File: config.mk
export PLATFORM = ihp-sg13g2
export DESIGN_NAME = mem_port_arb_flat
export DESIGN_NICKNAME = d
export VERILOG_FILES = /design/src/rtl/mem_arb_pkg.sv /design/src/rtl/mem_port_arb_if.sv /design/src/rtl/mem_port_arb_rr_arb2.sv /design/src/rtl/mem_port_arb.sv /design/src/flat_wrapper.sv
export SDC_FILE = /design/constraint.sdc
export NUM_CORES = 1
export LEC_CHECK = 0
export BUFFER_PORTS_ARGS = -buffer_cell sg13g2_buf_4
export CORE_MARGIN = 17
export CORE_UTILIZATION = 46
export DETAILED_ROUTE_END_ITERATION = 6
export PLACE_DENSITY = 0.83
export SKIP_CTS_REPAIR_TIMING = 1
export SYNTH_ARGS = -nofsm -noshare
export SYNTH_HDL_FRONTEND = slang
export SYNTH_SLANG_ARGS = --single-unit
File: constraint.sdc
create_clock -name clk -period 3 [get_ports clk]
set_clock_uncertainty 0.15 [all_clocks]
set_input_delay 0.6 -clock clk [delete_from_list [all_inputs] [get_ports clk]]
set_output_delay 0.6 -clock clk [all_outputs]
set_load 0.02 [all_outputs]
File: src/rtl/mem_arb_pkg.sv
// mem_arb_pkg: shared types and constants for the unified memory port arbiter.
package mem_arb_pkg;
    typedef enum logic [2:0] {IDLE, BUSY_IF, BUSY_LS, RESP_IF, RESP_LS} state_t;
    localparam logic GRANT_IF = 1'b0;
    localparam logic GRANT_LS = 1'b1;
    localparam logic [31:0] TIMEOUT_RDATA = 32'h0;
endpackage

File: src/rtl/mem_port_arb_if.sv
// mem_port_arb_if: fetch, load/store and memory handshake bundle around the arbiter.
interface mem_port_arb_if #(
    parameter int AW = 10,
    parameter int DW = 32
);
    logic          if_req, if_ack;
    logic [AW-1:0] if_addr;
    logic [DW-1:0] if_rdata;
    logic          ls_req, ls_we, ls_ack;
    logic [AW-1:0] ls_addr;
    logic [DW-1:0] ls_wdata, ls_rdata;
    logic          mem_req, mem_we, mem_ack;
    logic [AW-1:0] mem_addr;
    logic [DW-1:0] mem_wdata, mem_rdata;

    modport slave (
        input  if_req, if_addr, ls_req, ls_we, ls_addr, ls_wdata, mem_rdata, mem_ack,
        output if_ack, if_rdata, ls_ack, ls_rdata, mem_req, mem_we, mem_addr, mem_wdata
    );
    modport master (
        output if_req, if_addr, ls_req, ls_we, ls_addr, ls_wdata, mem_rdata, mem_ack,
        input  if_ack, if_rdata, ls_ack, ls_rdata, mem_req, mem_we, mem_addr, mem_wdata
    );
endinterface

File: src/rtl/mem_port_arb_rr_arb2.sv
// rr_arb2: two-way round-robin pick favouring the requester not served last.
module rr_arb2
    import mem_arb_pkg::*;
(
    input  logic req_if,
    input  logic req_ls,
    input  logic last_grant,
    output logic grant_valid,
    output logic grant
);
    always_comb begin
        grant_valid = req_if || req_ls;
        grant = (req_if && (!req_ls || last_grant == GRANT_LS)) ? GRANT_IF : GRANT_LS;
    end
endmodule

File: src/rtl/mem_port_arb.sv
// mem_port_arb: shares one variable-latency memory between fetch and load/store
// with round-robin arbitration, a sticky timeout error and registered read data.
module mem_port_arb
    import mem_arb_pkg::*;
#(
    parameter int AW = 10,
    parameter int DW = 32,
    parameter int TIMEOUT = 15
) (
    input  logic          clk,
    input  logic          rst,
    mem_port_arb_if.slave bus,
    output logic          busy,
    output logic          err
);
    state_t        state;
    logic          last_grant, grant, grant_valid, done;
    logic [7:0]    cnt;
    logic [DW-1:0] rdata_next;

    rr_arb2 u_arb (
        .req_if(bus.if_req),
        .req_ls(bus.ls_req),
        .last_grant(last_grant),
        .grant_valid(grant_valid),
        .grant(grant)
    );

    assign busy = state != IDLE;
    assign done = bus.mem_ack || cnt == 8'(TIMEOUT - 1);
    assign rdata_next = bus.mem_ack ? bus.mem_rdata : DW'(TIMEOUT_RDATA);

    always_ff @(posedge clk or posedge rst) begin
        if (rst) begin
            state         <= IDLE;
            last_grant    <= GRANT_LS;
            cnt           <= '0;
            err           <= 1'b0;
            bus.mem_req   <= 1'b0;
            bus.mem_we    <= 1'b0;
            bus.mem_addr  <= '0;
            bus.mem_wdata <= '0;
            bus.if_ack    <= 1'b0;
            bus.ls_ack    <= 1'b0;
            bus.if_rdata  <= '0;
            bus.ls_rdata  <= '0;
        end else begin
            bus.if_ack <= 1'b0;
            bus.ls_ack <= 1'b0;
            case (state)
                IDLE: if (grant_valid) begin
                    state         <= (grant == GRANT_IF) ? BUSY_IF : BUSY_LS;
                    last_grant    <= grant;
                    cnt           <= '0;
                    bus.mem_req   <= 1'b1;
                    bus.mem_addr  <= AW'((grant == GRANT_IF) ? bus.if_addr : bus.ls_addr);
                    bus.mem_we    <= (grant == GRANT_LS) && bus.ls_we;
                    bus.mem_wdata <= bus.ls_wdata;
                end
                BUSY_IF, BUSY_LS: if (done) begin
                    // a timeout completes like an ack but returns zero data and latches err
                    state       <= (state == BUSY_IF) ? RESP_IF : RESP_LS;
                    bus.mem_req <= 1'b0;
                    bus.if_ack  <= (state == BUSY_IF);
                    bus.ls_ack  <= (state == BUSY_LS);
                    err         <= err || !bus.mem_ack;
                    if (state == BUSY_IF) bus.if_rdata <= rdata_next;
                    else if (!bus.mem_we) bus.ls_rdata <= rdata_next;
                end else begin
                    cnt <= cnt + 8'd1;
                end
                default: state <= IDLE;
            endcase
        end
    end
endmodule

File: src/flat_wrapper.sv
// flat-port wrapper written by rule: the top's interface ports become plain ports
module mem_port_arb_flat import mem_arb_pkg::*;
#(
    parameter int AW = 10,
    parameter int DW = 32,
    parameter int TIMEOUT = 15
)
  (clk, rst, busy, err, bus_if_req, bus_if_addr, bus_ls_req, bus_ls_we, bus_ls_addr, bus_ls_wdata, bus_mem_rdata, bus_mem_ack, bus_if_ack, bus_if_rdata, bus_ls_ack, bus_ls_rdata, bus_mem_req, bus_mem_we, bus_mem_addr, bus_mem_wdata);
  mem_port_arb_if #(.AW(AW), .DW(DW)) bus_i ();
  input  logic clk;
  input  logic rst;
  output logic busy;
  output logic err;
  input wire logic [$bits(bus_i.if_req)-1:0] bus_if_req;
  input wire logic [$bits(bus_i.if_addr)-1:0] bus_if_addr;
  input wire logic [$bits(bus_i.ls_req)-1:0] bus_ls_req;
  input wire logic [$bits(bus_i.ls_we)-1:0] bus_ls_we;
  input wire logic [$bits(bus_i.ls_addr)-1:0] bus_ls_addr;
  input wire logic [$bits(bus_i.ls_wdata)-1:0] bus_ls_wdata;
  input wire logic [$bits(bus_i.mem_rdata)-1:0] bus_mem_rdata;
  input wire logic [$bits(bus_i.mem_ack)-1:0] bus_mem_ack;
  output wire logic [$bits(bus_i.if_ack)-1:0] bus_if_ack;
  output wire logic [$bits(bus_i.if_rdata)-1:0] bus_if_rdata;
  output wire logic [$bits(bus_i.ls_ack)-1:0] bus_ls_ack;
  output wire logic [$bits(bus_i.ls_rdata)-1:0] bus_ls_rdata;
  output wire logic [$bits(bus_i.mem_req)-1:0] bus_mem_req;
  output wire logic [$bits(bus_i.mem_we)-1:0] bus_mem_we;
  output wire logic [$bits(bus_i.mem_addr)-1:0] bus_mem_addr;
  output wire logic [$bits(bus_i.mem_wdata)-1:0] bus_mem_wdata;
  assign bus_i.if_req = bus_if_req;
  assign bus_i.if_addr = bus_if_addr;
  assign bus_i.ls_req = bus_ls_req;
  assign bus_i.ls_we = bus_ls_we;
  assign bus_i.ls_addr = bus_ls_addr;
  assign bus_i.ls_wdata = bus_ls_wdata;
  assign bus_i.mem_rdata = bus_mem_rdata;
  assign bus_i.mem_ack = bus_mem_ack;
  assign bus_if_ack = bus_i.if_ack;
  assign bus_if_rdata = bus_i.if_rdata;
  assign bus_ls_ack = bus_i.ls_ack;
  assign bus_ls_rdata = bus_i.ls_rdata;
  assign bus_mem_req = bus_i.mem_req;
  assign bus_mem_we = bus_i.mem_we;
  assign bus_mem_addr = bus_i.mem_addr;
  assign bus_mem_wdata = bus_i.mem_wdata;
  mem_port_arb #(.AW(AW), .DW(DW), .TIMEOUT(TIMEOUT)) u_core (.clk(clk), .rst(rst), .bus(bus_i), .busy(busy), .err(err));
endmodule
==> metrics.txt, run 1 <==
crit path launch u_core.state[0]; Initial DRC Count 147; Worst Path Arrival roughly 2 ns; maximum vdd drop approximately 9.4 mV; final worst setup slack between 1 and 1.5 ns; post-route cell area approximately 14000 µm²; Worst-Margin Slew 0.443 ns; drt pass-1 iters 4; Final TNS setup 0 ns; Via density around 5.8; CORE AREA between 20000 and 25000 µm²; largest net degree at the start of global routing 17; Post-synth top cells dfrbpq_1 (123), o21ai_1 (77), nand2_1 (74); initial antenna violation count 0; top cell type's share of synthesized area between 60% and 70%; die width between 150 and 200 µm; DRT antenna net count 0; R2R Setup Slk approximately 1.1 ns; startpoint type of the worst setup path flip-flop; first-pass GRT wire length 34.9 mm; WS Path Type flip-flop to flip-flop; HP Start u_core.bus.ls_rdata[0]; max-slew violations 0; non-filler cells, final between 700 and 800; total CTS buffers 49; Crit Path Max Fanout 8; Skew-Pair Late Insertion Delay approximately 0.36 ns; Placed Cells a little under 700; minimum clock period after layout 1.87 ns; DRC 0; Port Buf Inserts ~200; RD Place Congestion ~0.55; Critical Path RT 3.08 ns; Metal4 Use GR 0.227%; post-synthesis cell count 467; Total Nets Final roughly 830; CP endpoint kind flip-flop; antenna cells 0; top_reg_cell synth dfrbpq_1; RSZ-0062 raised after global routing no; biggest area consumer among synthesized cells dfrbpq_1; Pleak approximately 530 nW; io pins a little over 200; synth top area cells dfrbpq_1 (63%), o21ai_1 (7.3%), mux2_1 (6.1%), nand2_1 (5.6%), nand2_2 (3.4%); status complete, but fails checks; tap cells 0; grt ovf 0; Starting Density between 40% and 50%; Peak Freq ~0.53 GHz; Rel. slew slack between 80% and 90%; num rows 37; register area share after synthesis between 60% and 70%; worst hold path class flip-flop to flip-flop; Metal3 usage in global routing between 10% and 20%; max-fanout violation count 1; Worst Hold Slack ~0.13 ns; post-synthesis average cell area around 20 µm²; pre-CTS WS ~0.9 ns; max_cap viols 0; crit share post-route a little over three fifths; Final HPWL DP roughly 18 mm; Die Y between 150 and 200 µm; P&R area growth vs syn 46.0%; GR Layer Usage Metal2 around a quarter; Detailed Route WL 22.9 mm; CTS Buffer Depth 3; Final Setup Violations 0; share of cells above drive strength 1 around two fifths; Yosys cell types 30; clk sinks ~120; Synth Warn # 1; Post-Syn Area between 9000 and 10000 µm²; Worst R2R Start u_core.state[0]; count leader, synth dfrbpq_1; Routed WL per cell approximately 31 µm; placed inst area between 10000 and 15000 µm²; post-synthesis register bit count roughly 120; Vias between 4000 and 5000; CTS tree done; P per Cell Area approximately 570 nW/µm²; net count after synthesis roughly 560; layer with the highest usage Metal2; violated checks fanout limit; Tot GR Track Use under 10%; clk root buf buf_8; via count of the first global-routing pass about 4700; clock transition at the registers of the reported paths approximately 0.02 ns; die area between 30000 and 40000 µm²; H-tree levels 5; Final Hold Fails 0
## layout by cell type (no fill, tap or decap), types with 6 or more instances in the layout
cell | synthesis | routed
buf_8 | 5 | 33
inv_1 | 6 | 10
o21ai_1 | 77 | 77
nor2b_1 | 10 | 10
nand2_1 | 74 | 74
nor2_1 | 19 | 19
a21oi_1 | 25 | 25
a21o_1 | 6 | 6
buf_1 | 14 | 53
buf_16 | 3 | 16
dfrbpq_1 | 123 | 123
nand2_2 | 30 | 30
mux2_1 | 32 | 32
buf_4 | 2 | 201
## cell type report
class / instances / area, µm²
fill: 832 / 6100
sequential: 123 / 6030
timing repair buffer: 255 / 3310
multi-input combinational: 308 / 3070
clock buffer: 49 / 1500
inverter: 6 / 34.5
clock inverter: 5 / 27.2
## stage by stage
stage	power, mW	util, %
after global routing	8.33	69.6
after floorplan	4.69	-
after CTS	8.04	69.6
final	8.00	69.6
after global placement	5.72	62.0
after detailed placement	5.80	62.0
## final timing paths
check                                                 to  cells past startpoint
worst max-delay path             u_core.bus.ls_rdata[10]                      7
worst min-delay path              u_core.bus.ls_rdata[0]                      2
worst max register to register   u_core.bus.ls_rdata[10]                      7
worst min register to register    u_core.bus.ls_rdata[0]                      2
max in group asynchronous        u_core.bus.ls_rdata[28]                      5
min in group asynchronous       u_core.bus.mem_wdata[31]                      2
## cell families after synthesis
group                  count (synthesis)  synth area share [%]
AND/OR/NAND/NOR                      164                  15.0
buffers and inverters                 36                  4.93
XOR/XNOR                               3                 0.455
flip-flops                           123                  63.0
multiplexers                          32                  6.07
AO/OA/AOI/OAI                        109                  10.6
## sequential cells by signal, indices dropped and copies added, names as in the netlist, 3 cells and up
register	count
u_core.bus.if_rdata	32
u_core.bus.ls_rdata	32
u_core.bus.mem_wdata	32
u_core.bus.mem_addr	10
u_core.cnt	8
u_core.state	3
## where the power goes
| part | total, mW | internal, mW | switching [mW] |
|---|---|---|---|
| clock network | 2.21 | 1.58 | 0.627 |
| registers | 3.52 | 3.21 | 0.308 |
| logic | 2.27 | 1.10 | 1.17 |
| total | 8.00 | 5.90 | 2.10 |
## routing by layer
layer,up-vias,wire [µm]
Metal1,2236,-
Metal2,1981,13500
Metal3,83,8920
Metal4,4,460
Metal5,-,10
## critical path, stage by stage, from the launching register on
cell and delay (ns):
dfrbpq_1 0.24, nor2_1 0.14, nand3_1 0.35, a21o_1 0.29, buf_1 0.23, buf_1 0.21
nand2_2 0.06, o21ai_1 0.06
No activity file was read; power rests on OpenSTA's default activity.
==> inputs of run 2 (changes only) <==
clock period = 1.6 ns   (was 3 ns; I/O delays follow)
==> run 2 against run 1 <==
  * The flow still finishes with violations (fanout limit)
  * Flip-flop and latch count did not move
  * Via count rose by 11%
  * Global-route usage barely moved
  * Register-to-register slack got worse by 0.98 ns
  * Critical path type unchanged
  * Design area rose by 6.7%
  * Setup slack got worse by 0.98 ns
==> metrics.txt, run 2 (synthesis gave the netlist of run 1 again) <==
most common cell after layout, fill and taps aside buf_4; Total Nets Final between 800 and 900; clk sinks ~120; die area between 30000 and 40000 µm²; antenna cells 0; tap cells 0; Worst Reg-to-Reg Cells 6; Routed WL per cell ~32 µm; Starting Density a little under half; via count of the first global-routing pass 4644; Pleak 504 nW; CTS Buffer Depth 3; total CTS buffers between 40 and 50; Worst Path Arrival 1.55 ns; Tot GR Track Use approximately a tenth; Die Y approximately 180 µm; fin util 74.3%; R2R Setup Slk ~0.14 ns; Metal2 WL 15.2 mm; Crit Path Max Fanout 8; Worst-Margin Slew roughly 0.34 ns; Final TNS setup 0 ns; largest net degree at the start of global routing 17; crit share post-route around 90%; Final Setup Violations 0; clk root buf buf_8; share of cells above drive strength 1 37.6%; DRC 0; Metal3 WL post-DR around 9.6 mm; Metal4 wire len 944 µm; commonest non-fill, non-tap cells in the layout buf_4 (209), dfrbpq_1 (123), o21ai_1 (77), nand2_1 (74), dlygate4sd3_1 (48); WS Path Type flip-flop to flip-flop; RSZ-0062 raised after global routing no; Final Hold Fails 0; minimum clock period after layout between 1 and 1.5 ns; Reg-to-Reg End u_core.bus.mem_wdata[12]; P&R area growth vs syn 55.9%; max-slew violations 0; maximum vdd drop between 10 and 15 mV; Skew-Pair Late Insertion Delay 0.36 ns; Initial DRC Count around 270; initial antenna violation count 0; Peak Freq 0.687 GHz; Detailed Route WL between 20 and 30 mm; HP Start bus_mem_rdata[27]; CP endpoint kind flip-flop; Critical Path RT 1.69 ns; Vias about 4800; status complete, but fails checks; H-tree levels 5; placed inst area 12600 µm²; grt ovf 0; Rel. slew slack 86.5%; post-route cell area 14900 µm²; RD Place Congestion approximately 0.54; die width approximately 180 µm; Hold Crit Depth 3; Hold EP u_core.bus.ls_rdata[27]; worst hold path class primary input to flip-flop; max-fanout violation count 1; Final HPWL DP approximately 18 mm; CTS tree done; startpoint type of the worst setup path flip-flop; Worst R2R Start u_core.state[0]; Via density roughly 6; first-pass GRT wire length approximately 34 mm; DRT antenna net count 0; num rows 37; io pins about 200; Top Registers u_core.bus.if_rdata: 32 flops, u_core.bus.ls_rdata: 32 flops, u_core.bus.mem_wdata: 32 flops; drt pass-1 iters 4; max_cap viols 0; CORE AREA between 20000 and 25000 µm²; P per Cell Area around 1000 nW/µm²; clock transition at the registers of the reported paths roughly 0.02 ns; Port Buf Inserts about 200; violated checks fanout limit
-- run 2: area by class of cell --
type                            count  area (µm²)
Fill cell                         740        5160
Clock buffer                       49        1500
Inverter                            6        38.1
Sequential cell                   123        6030
Timing Repair Buffer              312        4250
Clock inverter                      5        27.2
Multi-Input combinational cell    308        3070
-- run 2: layer usage --
| metal | vias to the layer above | GRT usage [%] | part of all wire, % |
|---|---|---|---|
| Metal5 | - | 0 | 0 |
| Metal4 | 0 | 0.241 | 3.7 |
| Metal3 | 139 | 13.5 | 37 |
| Metal2 | 2303 | 26.8 | 59 |
| Metal1 | 2354 | - | - |
-- run 2: metrics by stage --
step | hold slack [ns] | cells | power, mW | setup WS, ns
after floorplan | 0.120 | 467 | 8.79 | 0.331
after global placement | 0.125 | 699 | 10.8 | 0.208
after detailed placement | 0.127 | 699 | 11.0 | 0.149
after CTS | -0.0328 | 753 | 15.2 | 0.174
after global routing | -0.00623 | 803 | 15.9 | 0.0514
final | 0.00604 | 803 | 15.3 | 0.145
-- run 2: worst max path at each step --
stage | startpoint | end | slack (ns) | cells past startpoint
floorplan | bus_mem_ack | u_core.cnt[5] | 0.33 | 6
global placement | u_core.state[2] | u_core.bus.ls_rdata[30] | 0.21 | 6
detailed placement | bus_mem_ack | u_core.bus.ls_rdata[7] | 0.15 | 6
CTS | u_core.state[0] | u_core.bus.mem_wdata[12] | 0.17 | 5
global route | u_core.cnt[1] | u_core.bus.if_rdata[5] | 0.05 | 6
finish | u_core.state[0] | u_core.bus.mem_wdata[12] | 0.14 | 6
-- run 2: report_power, final --
group	internal, mW	total [mW]	switching, mW
logic	2.22	4.51	2.29
clock network	2.97	4.16	1.19
registers	6.02	6.64	0.618
-- run 2: critical path, cell delays in order (launching register included) --
cell	delay, ns
dfrbpq_1	0.24
nor3_2	0.20
nor2b_2	0.18
buf_2	0.13
buf_8	0.10
buf_2	0.15
mux2_1	0.20
==> inputs of run 3 (changes only) <==
--- a/config.mk
+++ b/config.mk
@@ -16 +16,2 @@
 export SYNTH_SLANG_ARGS = --single-unit
+export TNS_END_PERCENT = 1
==> constraint.sdc (replaced) <==
create_clock -name clk -period 1.6 [get_ports clk]
set_clock_uncertainty 0.15 [all_clocks]
set_input_delay 0.16 -clock clk [delete_from_list [all_inputs] [get_ports clk]]
set_output_delay 0.16 -clock clk [all_outputs]
set_load 0.02 [all_outputs]
==> run 3 against run 2 <==
  * Total power increased by 1.2%
  * Global-route usage decreased by 0.16 points
  * Critical path type unchanged
  * Design area increased by 4.5%
  * Wire length increased by 8.2%
  * Non-clock buffer count increased by 44
  * The flow still finishes with violations (fanout limit)
  * Combinational power increased by 3%
==> metrics.txt, run 3 (synthesis gave the netlist of run 1 again) <==
crit share post-route a little over nine tenths; worst hold path class primary input to flip-flop; clock transition at the registers of the reported paths around 0.02 ns; Fillers 649; Port Buf Inserts ~200; max_cap viols 0; Final HPWL DP 17.8 mm; Rel. slew slack roughly 87%; max-slew violations 0; Worst-Margin Slew ~0.33 ns; largest net degree at the start of global routing 17; P per Cell Area ~990 nW/µm²; Int Power roughly 11 mW; Crit Path Max Fanout 8; Final Setup Violations 0; antenna cells 0; Critical Path RT 1.67 ns; RD Place Congestion 0.535; initial antenna violation count 0; Power Total ~15 mW; net load switching power 4.22 mW; Total Nets Final around 930; Vias 5109; crit path buf inv count 2; Seq pwr share a little over two fifths; post-route cell area 15600 µm²; CP peak stage delay about 0.4 ns; CP endpoint kind flip-flop; Starting Density 47.7%; grt ovf 0; CTS tree done; minimum clock period after layout roughly 1.6 ns; Comb pwr share 29.9%; via count of the first global-routing pass 4549; num rows 37; Pleak approximately 480 nW; DRC 0; clock power share a little over a quarter; status complete, but fails checks; H-tree levels 5; share of cells above drive strength 1 approximately a third; area of the multi-input gates a little over 3000 µm²; WS Path Type flip-flop to flip-flop; fin util 77.6%; switching share of power 27.3%; Reg area around 6000 µm²; Initial DRC Count 480; P&R area growth vs syn 62.8%; violated checks fanout limit; die width between 150 and 200 µm; Skew-Pair Late Insertion Delay about 0.36 ns; Via density 6.03; Final TNS setup 0 ns; maximum vdd drop between 15 and 20 mV; Critical Path Slowest Stage Cell dlygate4sd3_1; total CTS buffers between 40 and 50; Detailed Route WL between 20 and 30 mm; clk sinks ~120; DRT antenna net count 0; Peak Freq 0.635 GHz; Routed WL per cell 32.9 µm; io pins between 200 and 250; Die Y around 180 µm; startpoint type of the worst setup path flip-flop; Final Hold Fails 0; CTS Buffer Depth 3; max-fanout violation count 1; commonest non-fill, non-tap cells in the layout buf_4 (203), dfrbpq_1 (123), dlygate4sd3_1 (91), o21ai_1 (77), nand2_1 (74); Top Registers u_core.bus.if_rdata: 32 flops, u_core.bus.ls_rdata: 32 flops, u_core.bus.mem_wdata: 32 flops; drt pass-1 iters 4; Critical Path, Cell by Cell a21oi_1 -> buf_1 -> a21oi_1 -> dlygate4sd3_1 -> a21oi_1; Worst Path Arrival between 1.5 and 2 ns; CORE AREA 20100 µm²; most used cell, CP a21oi_1; CP top delay family buffers and inverters; placed inst area 12500 µm²; die area around 32000 µm²; tap cells 0; most common cell after layout, fill and taps aside buf_4; first-pass GRT wire length ~34 mm; Tot GR Track Use 9.59%; clk root buf buf_8
## run 3: changes by cell type in the layout (fill, tap and decap cells not counted)
cell / before / now
buf_2: 8 / 11
inv_4: 1 / 0
buf_1: 46 / 50
buf_4: 209 / 203
inv_2: 0 / 1
dlygate4sd3_1: 48 / 91
## run 3: worst register-to-register path: stages (launching register included)
cell	delay, ns
dfrbpq_1	0.19
a21oi_1	0.28
buf_1	0.23
a21oi_1	0.10
dlygate4sd3_1	0.40
a21oi_1	0.09
## run 3: path summary, 6_finish.rpt
path	start	to	slack, ns	cells past startpoint
worst max register to register	u_core.last_grant	u_core.bus.mem_addr[5]	0.03	5
max in group asynchronous	rst	u_core.bus.ls_rdata[10]	0.53	5
worst min register to register	u_core.bus.ls_rdata[21]	u_core.bus.ls_rdata[21]	0.13	2
worst max-delay path	u_core.last_grant	u_core.bus.mem_addr[5]	0.03	5
min in group asynchronous	rst	u_core.bus.mem_addr[8]	0.27	3
worst min-delay path	bus_if_req	u_core.state[0]	0.03	4
## run 3: power by group through the flow
stage	sequential, mW	combinational (mW)	clock, mW
final	6.65	4.64	4.20
after global routing	6.74	4.93	4.36
after CTS	6.61	4.36	4.18
after detailed placement	6.62	4.31	0
after global placement	6.59	4.19	0
after floorplan	7.16	1.64	0
## run 3: area by class of cell
| class | instances | area share [%] |
|---|---|---|
| repair buffers | 356 | 31.6 |
| clock buffers | 49 | 9.65 |
| inverters | 6 | 0.221 |
| clock inverters | 5 | 0.175 |
| multi-input cells | 308 | 19.7 |
| flip-flops and latches | 123 | 38.7 |
## run 3: layer usage
layer | track usage (%) | part of all wire, % | wire length (µm)
Metal2 | 26.5 | 60 | 16700
Metal3 | 13.2 | 35 | 9880
Metal4 | 0.199 | 4.6 | 1280
Metal5 | 0 | 0 | 0
## run 3: per-stage QoR
stage / setup WS (ns) / hold slack, ns / instances
2_1_floorplan: 0.00315 / 0.109 / 467
3_3_place_gp: 0.206 / 0.125 / 700
3_5_place_dp: 0.131 / 0.129 / 700
4_1_cts: 0.0963 / -0.191 / 754
5_1_grt: -0.0840 / 0.0509 / 847
6_report: 0.0256 / 0.0295 / 847
